**config.mk**
```make
export PLATFORM = ihp-sg13g2
export DESIGN_NAME = dma_chan_sched
export DESIGN_NICKNAME = d
export VERILOG_FILES = /design/src/rtl/dma_chan_sched_pkg.sv /design/src/rtl/rr_arbiter.sv /design/src/rtl/dma_chan_sched.sv
export SDC_FILE = /design/constraint.sdc
export NUM_CORES = 1
export LEC_CHECK = 0
export BUFFER_PORTS_ARGS = -buffer_cell sg13g2_buf_2
export CAP_MARGIN = 20
export CORE_MARGIN = 25
export CORE_UTILIZATION = 50
export DETAILED_ROUTE_END_ITERATION = 6
export PLACE_DENSITY = 0.94
export SYNTH_ARGS = -nofsm -noshare
export SYNTH_HDL_FRONTEND = slang
export SYNTH_SLANG_ARGS = --single-unit
```
**constraint.sdc**
```tcl
create_clock -name clk -period 3.2 [get_ports clk]
set_clock_uncertainty 0.2 [all_clocks]
set_input_delay 0.16 -clock clk [delete_from_list [all_inputs] [get_ports clk]]
set_output_delay 0.16 -clock clk [all_outputs]
set_load 0.01 [all_outputs]
```
**src/rtl/dma_chan_sched_pkg.sv**
```systemverilog
// Shared types for the DMA channel scheduler slice.
package dma_chan_sched_pkg;

  typedef enum logic [1:0] {
    ST_IDLE   = 2'd0,
    ST_LAUNCH = 2'd1,
    ST_RUN    = 2'd2,
    ST_FIN    = 2'd3
  } sched_state_t;

endpackage

```
**src/rtl/rr_arbiter.sv**
```systemverilog
// Combinational round-robin pick: first requester at or after ptr, wrapping.
module rr_arbiter #(
  parameter int unsigned NUM_CH = 4,
  parameter int unsigned IDX_W  = $clog2(NUM_CH)
) (
  input  logic [NUM_CH-1:0] req,
  input  logic [IDX_W-1:0]  ptr,
  output logic [NUM_CH-1:0] grant,
  output logic [IDX_W-1:0]  idx,
  output logic              valid
);

  int unsigned      pos;
  logic [IDX_W-1:0] pos_idx;

  always_comb begin
    grant   = '0;
    idx     = '0;
    valid   = 1'b0;
    pos     = 0;
    pos_idx = '0;
    for (int unsigned i = 0; i < NUM_CH; i++) begin
      pos = int'(ptr) + i;
      if (pos >= NUM_CH) pos = pos - NUM_CH;
      pos_idx = IDX_W'(pos);
      if (!valid && req[pos_idx]) begin
        valid          = 1'b1;
        idx            = pos_idx;
        grant[pos_idx] = 1'b1;
      end
    end
  end

endmodule

```
**src/rtl/dma_chan_sched.sv**
```systemverilog
// Round-robin multi-channel job scheduler driving a single DMA engine,
// with launch/run/finish sequencing and a launch-to-done watchdog.
module dma_chan_sched
  import dma_chan_sched_pkg::*;
#(
  parameter int unsigned NUM_CH      = 4,
  parameter int unsigned ADDR_W      = 32,
  parameter int unsigned SIZE_W      = 32,
  parameter int unsigned TIMEOUT_CYC = 1024
) (
  input  logic                       clk,
  input  logic                       reset_n,
  input  logic [NUM_CH-1:0]          ch_req,
  input  logic [NUM_CH*ADDR_W-1:0]   ch_src,
  input  logic [NUM_CH*ADDR_W-1:0]   ch_dst,
  input  logic [NUM_CH*SIZE_W-1:0]   ch_size,
  output logic [NUM_CH-1:0]          ch_grant,
  output logic [NUM_CH-1:0]          ch_done,
  output logic [NUM_CH-1:0]          ch_err,
  output logic                       sched_busy,
  output logic [$clog2(NUM_CH)-1:0]  active_ch,
  output logic                       dma_start,
  output logic [ADDR_W-1:0]          dma_src,
  output logic [ADDR_W-1:0]          dma_dst,
  output logic [SIZE_W-1:0]          dma_size,
  input  logic                       dma_busy,
  input  logic                       dma_done
);

  localparam int unsigned IDX_W = $clog2(NUM_CH);
  localparam int unsigned WD_W  = (TIMEOUT_CYC > 1) ? $clog2(TIMEOUT_CYC) : 1;
  localparam logic [WD_W-1:0] WD_LAST = WD_W'((TIMEOUT_CYC == 0) ? 0 : TIMEOUT_CYC - 1);

  sched_state_t      state_q, state_d;
  logic [IDX_W-1:0]  rr_ptr_q, arb_idx, active_nxt;
  logic [NUM_CH-1:0] arb_grant;
  logic              arb_valid;
  logic [WD_W-1:0]   wd_q;
  logic              take, timeout_hit;
  logic [ADDR_W-1:0] sel_src, sel_dst;
  logic [SIZE_W-1:0] sel_size;
  logic [NUM_CH-1:0] grant_d, done_d, err_d;
  logic              start_d, busy_d;

  rr_arbiter #(
    .NUM_CH (NUM_CH),
    .IDX_W  (IDX_W)
  ) u_arb (
    .req   (ch_req),
    .ptr   (rr_ptr_q),
    .grant (arb_grant),
    .idx   (arb_idx),
    .valid (arb_valid)
  );

  assign sel_src  = ch_src [32'(arb_idx) * ADDR_W +: ADDR_W];
  assign sel_dst  = ch_dst [32'(arb_idx) * ADDR_W +: ADDR_W];
  assign sel_size = ch_size[32'(arb_idx) * SIZE_W +: SIZE_W];

  assign take        = (state_q == ST_IDLE) && arb_valid && !dma_busy;
  // A done pulse in the final watchdog cycle takes priority over the timeout.
  assign timeout_hit = (state_q == ST_RUN) && !dma_done && (TIMEOUT_CYC != 0) && (wd_q == WD_LAST);
  assign active_nxt  = take ? arb_idx : active_ch;

  always_ff @(posedge clk or negedge reset_n) begin
    if (!reset_n) state_q <= ST_IDLE;
    else          state_q <= state_d;
  end

  always_comb begin
    state_d = state_q;
    unique case (state_q)
      ST_IDLE:   if (take) state_d = (sel_size != '0) ? ST_LAUNCH : ST_FIN;
      ST_LAUNCH: state_d = ST_RUN;
      ST_RUN:    if (dma_done || timeout_hit) state_d = ST_FIN;
      ST_FIN:    state_d = ST_IDLE;
      default:   state_d = ST_IDLE;
    endcase
  end

  // Outputs are computed from the next state and registered, so every
  // pulse appears in the same cycle as the state it belongs to.
  always_comb begin
    grant_d = take ? arb_grant : '0;
    done_d  = (state_d == ST_FIN) ? (NUM_CH'(1) << active_nxt) : '0;
    err_d   = timeout_hit ? done_d : '0;
    start_d = (state_d == ST_LAUNCH);
    busy_d  = (state_d != ST_IDLE);
  end

  always_ff @(posedge clk or negedge reset_n) begin
    if (!reset_n) begin
      ch_grant   <= '0;
      ch_done    <= '0;
      ch_err     <= '0;
      dma_start  <= 1'b0;
      sched_busy <= 1'b0;
      active_ch  <= '0;
      dma_src    <= '0;
      dma_dst    <= '0;
      dma_size   <= '0;
      rr_ptr_q   <= '0;
      wd_q       <= '0;
    end else begin
      ch_grant   <= grant_d;
      ch_done    <= done_d;
      ch_err     <= err_d;
      dma_start  <= start_d;
      sched_busy <= busy_d;
      if (take) begin
        dma_src   <= sel_src;
        dma_dst   <= sel_dst;
        dma_size  <= sel_size;
        active_ch <= arb_idx;
        rr_ptr_q  <= (arb_idx == IDX_W'(NUM_CH - 1)) ? '0 : arb_idx + IDX_W'(1);
      end
      if (state_q == ST_LAUNCH)   wd_q <= '0;
      else if (state_q == ST_RUN) wd_q <= wd_q + WD_W'(1);
    end
  end

endmodule

```
==> summary.md, run 1 <==
| Metric | Value |
|---|---|
| Static Leakage | 535.5 nW |
| Metal2 WL | 33.09 mm |
| Clock root buffer | buf_8 |
| Setup TNS | 0 ns |
| I/O pin total | 504 |
| Iteration-0 DRC Markers | 1,117 |
| Final setup viols | 0 |
| Initial Util | 0.5093 |
| DR WL/cell | roughly 52 um |
| Count of different cell masters after synthesis | 32 |
| Die Height | 215.1 um |
| Layout Nets | 1,694 |
| Largest net degree at the start of global routing | 17 |
| Total global routing track utilization | 0.1783 |
| Setup bufs post-CTS | 0 |
| CP arrival | 3.10 ns |
| H-Tree Depth | 5 |
| First-pass GRT wire length | 86.72 mm |
| Total CTS buffers | 49 |
| Fraction of layout cells with a size suffix above 1 | 0.4309 |
| Hold WS | 0.01725 ns |
| Core area | 26,760 um^2 |
| Number of global-route vias before repair | 8,990 |
| Final Cell Area | ~23,000 um^2 |
| Max-Cap Viols | 0 |
| Final Slew Violations | 0 |
| Tapcells inserted | 0 |
| DIE WIDTH | 215.1 um |
| Seq/Total Area, Yosys | 0.4529 |
| Worst-Skew Late Latency | between 0.3 and 0.4 ns |
| Synth Cell Area | 13,630 um^2 |
| Clock slew seen by the registers of the worst setup and hold paths | 0.03 ns |
| Outcome | complete, but fails checks |
| Most common cell after layout, fill and taps aside | buf_2 |
| Combinational share of power | 0.416 |
| Routability cong. | approximately 0.63 |
| Total grt overflow | 0 |
| Metal4 wire length | 8.202 mm |
| Clock Power Share | 0.225 |
| Syn Nets | 912 |
| CP required | 3.24 ns |
| Endpoint type of the worst setup path | flop |
| Hold Buf Count CTS | 195 |
| Diode count | 0 |
| Most frequent cells in the layout | buf_2, dlygate4sd3_1, dfrbpq_1 |
| WL final | 67.35 mm |
| Worst IR Drop VDD | 19.14 mV |
| DRC | 0 |
| Post-DP HPWL | 40.81 mm |
| Vias/cell | 7.149 |
| Antenna violations before repair | 0 |
| I/O Buffers | slightly above 500 |
| Int Power | 6.963 mW |
| Clock sinks | roughly 130 |
| Area delta synth->final | 68.08% |
| Floorplan row count | 43 |
| Final ANT Viol Nets | 0 |
| YS warnings | 1 |
| RSZ-0062 raised after global routing | false |
| Post_cts resized | 0 |
| Relative slew slack | 0.8157 |
| Count of final hold-check violations | 0 |
| Placed cell area | 18,180 um^2 |
| Highest clock rate | 326.8 MHz |
| Metal3 wire len | 26.03 mm |
| Final Util | 0.8561 |
| Switching Fraction | 0.2817 |
| Worst-path fanout max | 8 |
| Die area | 46,270 um^2 |
| Yosys reg bits | 126 |
| Worst Hold Class | input port to async pin |
| Synth Instances | 520 |
| Least-Margin Pin Slew | 0.4622 ns |
| Pre-Repair DR Iteration Count | 5 |
| CTS max path bufs | 3 |
| Synth Area per Inst | 26.21 um^2 |
| Tcrit/Tclk final | 0.9564 |
| Switching Power | around 2.7 mW |
| Failing checks | max-fanout violations |
| Tmin final | 3.060 ns |
| Max-fanout violation count | 1 |
| PD cells | 423.2 nW/um^2 |
| CP Launch Type | flop |
| Crit Path Class | flop to flop |
| CTS tree | done |
| Sequential share of power | 0.360 |
| Via Count | 9,308 |
==> sequential cells by signal, summed over array words and instances (netlist names) <==
name and flops:
dma_dst 32, dma_size 32, dma_src 32, wd_q 10, ch_done 4, ch_err 4
ch_grant 4, active_ch 2, rr_ptr_q 2, state_q 2, dma_start 1, sched_busy 1
==> critical path, stage by stage, from the launching register on <==
cell and delay, ns:
dfrbpq_1 0.20, buf_1 0.13, and2_1 0.13, a22oi_1 0.07
nand3_1 0.21, buf_1 0.29, buf_1 0.32, buf_1 0.45
mux4_1 0.37, dlygate4sd3_1 0.43, mux2_1 0.14
==> power groups by stage <==
stage               clock [mW]  sequential (mW)  combinational (mW)
floorplan                    0             3.43                1.99
global placement             0             3.37                3.02
detailed placement           0             3.39                3.12
CTS                       2.09             3.40                3.74
global route              2.25             3.52                4.16
finish                    2.18             3.49                4.03
==> per-layer routing <==
| metal | track usage | share of wire | up-vias |
|---|---|---|---|
| Metal1 | - | - | 3787 |
| Metal2 | 0.4606 | 0.49 | 4709 |
| Metal3 | 0.2432 | 0.39 | 798 |
| Metal4 | 0.03801 | 0.12 | 14 |
| Metal5 | 0 | 0.00042 | - |
==> worst paths after layout <==
check	from	to	slack, ns	cells past startpoint
min in group clk	ch_size[77]	dma_size[13]	0.02	3
setup reg to reg	rr_ptr_q[1]	dma_dst[2]	0.14	10
setup / recovery	rr_ptr_q[1]	dma_dst[2]	0.14	10
hold / removal	reset_n	ch_grant[0]	0.02	2
max in group asynchronous	reset_n	dma_size[13]	2.07	4
hold reg to reg	dma_dst[20]	dma_dst[20]	0.12	1
==> metrics by stage <==
stage	setup WS [ns]	power, mW	std cells
after global routing	0.05233	9.922	1302
after CTS	0.3376	9.230	1300
after global placement	0.6408	6.392	1054
after floorplan	1.307	5.424	520
final	0.1396	9.695	1302
after detailed placement	0.5256	6.511	1054
==> cells by family after synthesis <==
logic type	count (synthesis)	share of synthesized area
DFF	126	0.4529
buffers and inverters	61	0.04992
xor gates and xnor gates	2	0.002130
muxes	194	0.3974
and+or+nand+nor	96	0.06776
AOI/OAI and AO/OA	41	0.02994
==> cells in the mapped netlist (all sizes together) <==
| library cell | count | area, um^2 |
|---|---|---|
| dfrbpq | 126 | 6173 |
| mux2 | 99 | 1796 |
| mux4 | 95 | 3620 |
| buf | 49 | 615.1 |
| a21oi | 19 | 172.4 |
| nor2 | 18 | 134.3 |
| nand2 | 13 | 94.35 |
| inv | 12 | 65.32 |
| nor2b | 11 | 99.79 |
| o21ai | 10 | 90.72 |
| and2 | 8 | 72.58 |
| nor3 | 8 | 72.58 |
| nor4 | 8 | 130.6 |
| nand3 | 7 | 63.50 |
| a21o | 6 | 76.20 |
| nand2b | 6 | 54.43 |
| a22oi | 5 | 54.24 |
| or2 | 5 | 45.36 |
| and3 | 3 | 38.10 |
| and4 | 3 | 43.55 |
| nand3b | 3 | 38.10 |
| or3 | 2 | 25.40 |
| a221oi | 1 | 14.52 |
| nand4 | 1 | 10.89 |
| xnor2 | 1 | 14.52 |
| xor2 | 1 | 14.52 |
==> cell type report <==
type	instances	area (um^2)
Inverter	12	65.32
Multi-Input combinational cell	333	6777
Timing Repair Buffer	780	8379
Clock inverter	2	10.89
Clock buffer	49	1504
Fill cell	690	3852
Sequential cell	126	6173
(Power assumes the default switching activity.)
==> inputs of run 2 (changes only) <==
Settings changed: BUFFER_PORTS_ARGS -buffer_cell sg13g2_buf_2 to default, DONT_BUFFER_PORTS from default to 1, PLACE_DENSITY 0.94 to 0.78, SKIP_CTS_REPAIR_TIMING from default to 1.
==> run 2 against run 1 <==
  * The flow finishes with violations (negative hold slack, max-fanout violations, negative setup slack)
  * Largest cell class is now multi-input combinational cells
  * Final cell count decreased by 46%
  * Critical path type unchanged
  * Sequential power rose by 6.3%
  * Largest power group is now sequential cells
  * Worst setup slack worse by 0.16 ns
  * Non-clock buffer count fell by 602
  * Die area did not move
  * Combinational power fell by 32%
  * Sequential cell count unchanged
==> summary.md, run 2 (synthesis gave the netlist of run 1 again) <==
| Metric | Value |
|---|---|
| Iteration-0 DRC Markers | 495 |
| Most common cell after layout, fill and taps aside | dfrbpq_1 |
| Count of final hold-check violations | 47 |
| Routability cong. | 0.7411 |
| Fraction of layout cells with a size suffix above 1 | 0.1143 |
| Number of global-route vias before repair | 5,367 |
| Outcome | complete, but fails checks |
| Largest registers | dma_dst: 32 flops, dma_size: 32 flops, dma_src: 32 flops |
| Tapcells inserted | 0 |
| Metal3 wire len | 19.30 mm |
| Area delta synth->final | 26.65% |
| Static Leakage | 789.0 nW |
| H-Tree Depth | 5 |
| Final setup margin | -0.02071 ns |
| Endpoint type of the worst setup path | flop |
| Placed cell area | 13,790 um^2 |
| Least-Margin Pin Slew | 0.3842 ns |
| Core area | 26,760 um^2 |
| CTS max path bufs | 3 |
| Buf+Inv Stages, Crit Path | 11 |
| Pre-Repair DR Iteration Count | 5 |
| Worst Hold Class | input port to flop |
| First-pass GRT wire length | roughly 52 mm |
| Slowest stage cell, crit path | dlygate4sd3_1 |
| Total CTS buffers | 49 |
| CP Launch Type | flop |
| Vias/cell | between 8 and 9 |
| CP peak stage delay | between 0.3 and 0.4 ns |
| Post-DP HPWL | 33.16 mm |
| CP required | 3.24 ns |
| Die Height | 215.1 um |
| Largest net degree at the start of global routing | ~130 |
| Diode count | 0 |
| Layout Nets | 1,092 |
| Failing checks | negative hold slack, max-fanout violations, negative setup slack |
| Cell mode on critical path | buf_8 |
| Worst-Skew Late Latency | about 0.37 ns |
| PD cells | 495.0 nW/um^2 |
| Worst-path fanout max | 8 |
| I/O Buffers | 0 |
| Final ANT Viol Nets | 0 |
| Clock root buffer | buf_8 |
| Family with the most delay on the worst path | buffers and inverters |
| Metal4 wire length | roughly 1.9 mm |
| Top layer in use | Metal5 |
| Relative slew slack | 0.8468 |
| Crit Path Class | flop to flop |
| I/O pin total | 504 |
| CP arrival | ~3.3 ns |
| Final Slew Violations | 0 |
| Tcrit/Tclk final | 1.006 |
| Most frequent cells in the layout | dfrbpq_1, dlygate4sd3_1, mux2_1 |
| Tmin final | between 3 and 4 ns |
| Max-Cap Viols | 0 |
| Fill count | 1,065 |
| Floorplan row count | between 40 and 50 |
| Cell Chain, Critical Path | buf_1 -> nor2b_1 -> o21ai_1 -> nand3_1 -> buf_16 -> buf_8 -> buf_8 -> buf_8 -> buf_8 -> buf_8 -> buf_8 -> buf_1 -> buf_1 -> mux4_1 -> mux2_1 -> dlygate4sd3_1 |
| Highest clock rate | 310.5 MHz |
| Max-fanout violation count | 2 |
| Total global routing track utilization | 0.1056 |
| Final Util | 0.6451 |
| DRC | 0 |
| Metal2 WL | ~23 mm |
| CTS tree | done |
| Die area | between 40,000 and 50,000 um^2 |
| Clock slew seen by the registers of the worst setup and hold paths | 0.02 ns |
| Worst IR Drop VDD | 3.897 mV |
| Final setup viols | 1 |
| Via Count | 5,735 |
| Total grt overflow | 0 |
| DIE WIDTH | 215.1 um |
| Antenna violations before repair | 0 |
| Clock sinks | 126 |
| DR WL/cell | about 63 um |
| Initial Util | 0.5093 |
| WL final | 43.88 mm |
| Final Cell Area | ~17,000 um^2 |
| Hold WS | -0.1120 ns |
==> run 2: changes by cell type in the layout (fill, tap and decap cells not counted), sizes merged <==
| cell | previous run | this run |
|---|---|---|
| dlygate4sd3 | 197 | 116 |
| buf | 632 | 111 |
==> run 2: stage by stage <==
step	std cells	hold WS, ns	total power [mW]	setup WS, ns	TNS [ns]
floorplan	520	0.05701	5.424	1.307	0
global placement	529	0.07696	5.925	0.3207	0
detailed placement	529	0.07834	6.013	0.1483	0
CTS	580	-0.3156	8.083	0.1328	0
global route	700	-0.1315	8.835	-0.1027	-0.1027
finish	700	-0.1120	8.545	-0.02071	-0.02071
==> run 2: metal layers <==
metal,GRT usage,up-vias
Metal4,0.001053,2
Metal2,0.2558,2904
Metal3,0.1741,240
Metal5,0,-
Metal1,-,2589
==> run 2: layout make-up <==
type	instances	area, um^2	share of cell area
inverters	12	65.32	0.003784
repair buffers	178	2732	0.1583
multi-input cells	333	6777	0.3926
flip-flops and latches	126	6173	0.3576
clock buffers	49	1504	0.08713
clock inverters	2	10.89	0.0006306
==> run 2: path summary, 6_finish.rpt <==
path | startpoint | to | slack [ns] | depth (start not counted)
setup / recovery | rr_ptr_q[0] | dma_src[23] | -0.02 | 16
hold / removal | ch_dst[21] | dma_dst[21] | -0.11 | 2
setup reg to reg | rr_ptr_q[0] | dma_src[23] | -0.02 | 16
hold reg to reg | wd_q[6] | wd_q[6] | 0.14 | 2
max in group asynchronous | reset_n | dma_size[29] | 2.33 | 2
min in group asynchronous | reset_n | dma_dst[9] | 0.38 | 2
==> run 2: where the power goes <==
group / internal, mW / switching (mW) / total [mW]
combinational: 1.81 / 0.946 / 2.76
sequential: 3.11 / 0.596 / 3.71
clock: 1.48 / 0.596 / 2.08
total: 6.41 / 2.14 / 8.54
==> run 2: worst register-to-register path, stage by stage (launching register included) <==
cell and delay [ns]:
dfrbpq_1 0.21, buf_1 0.14, nor2b_1 0.13, o21ai_1 0.07
nand3_1 0.16, buf_16 0.14, buf_8 0.10, buf_8 0.11
buf_8 0.11, buf_8 0.11, buf_8 0.12, buf_8 0.11
buf_1 0.19, buf_1 0.37, mux4_1 0.33, mux2_1 0.13
dlygate4sd3_1 0.38
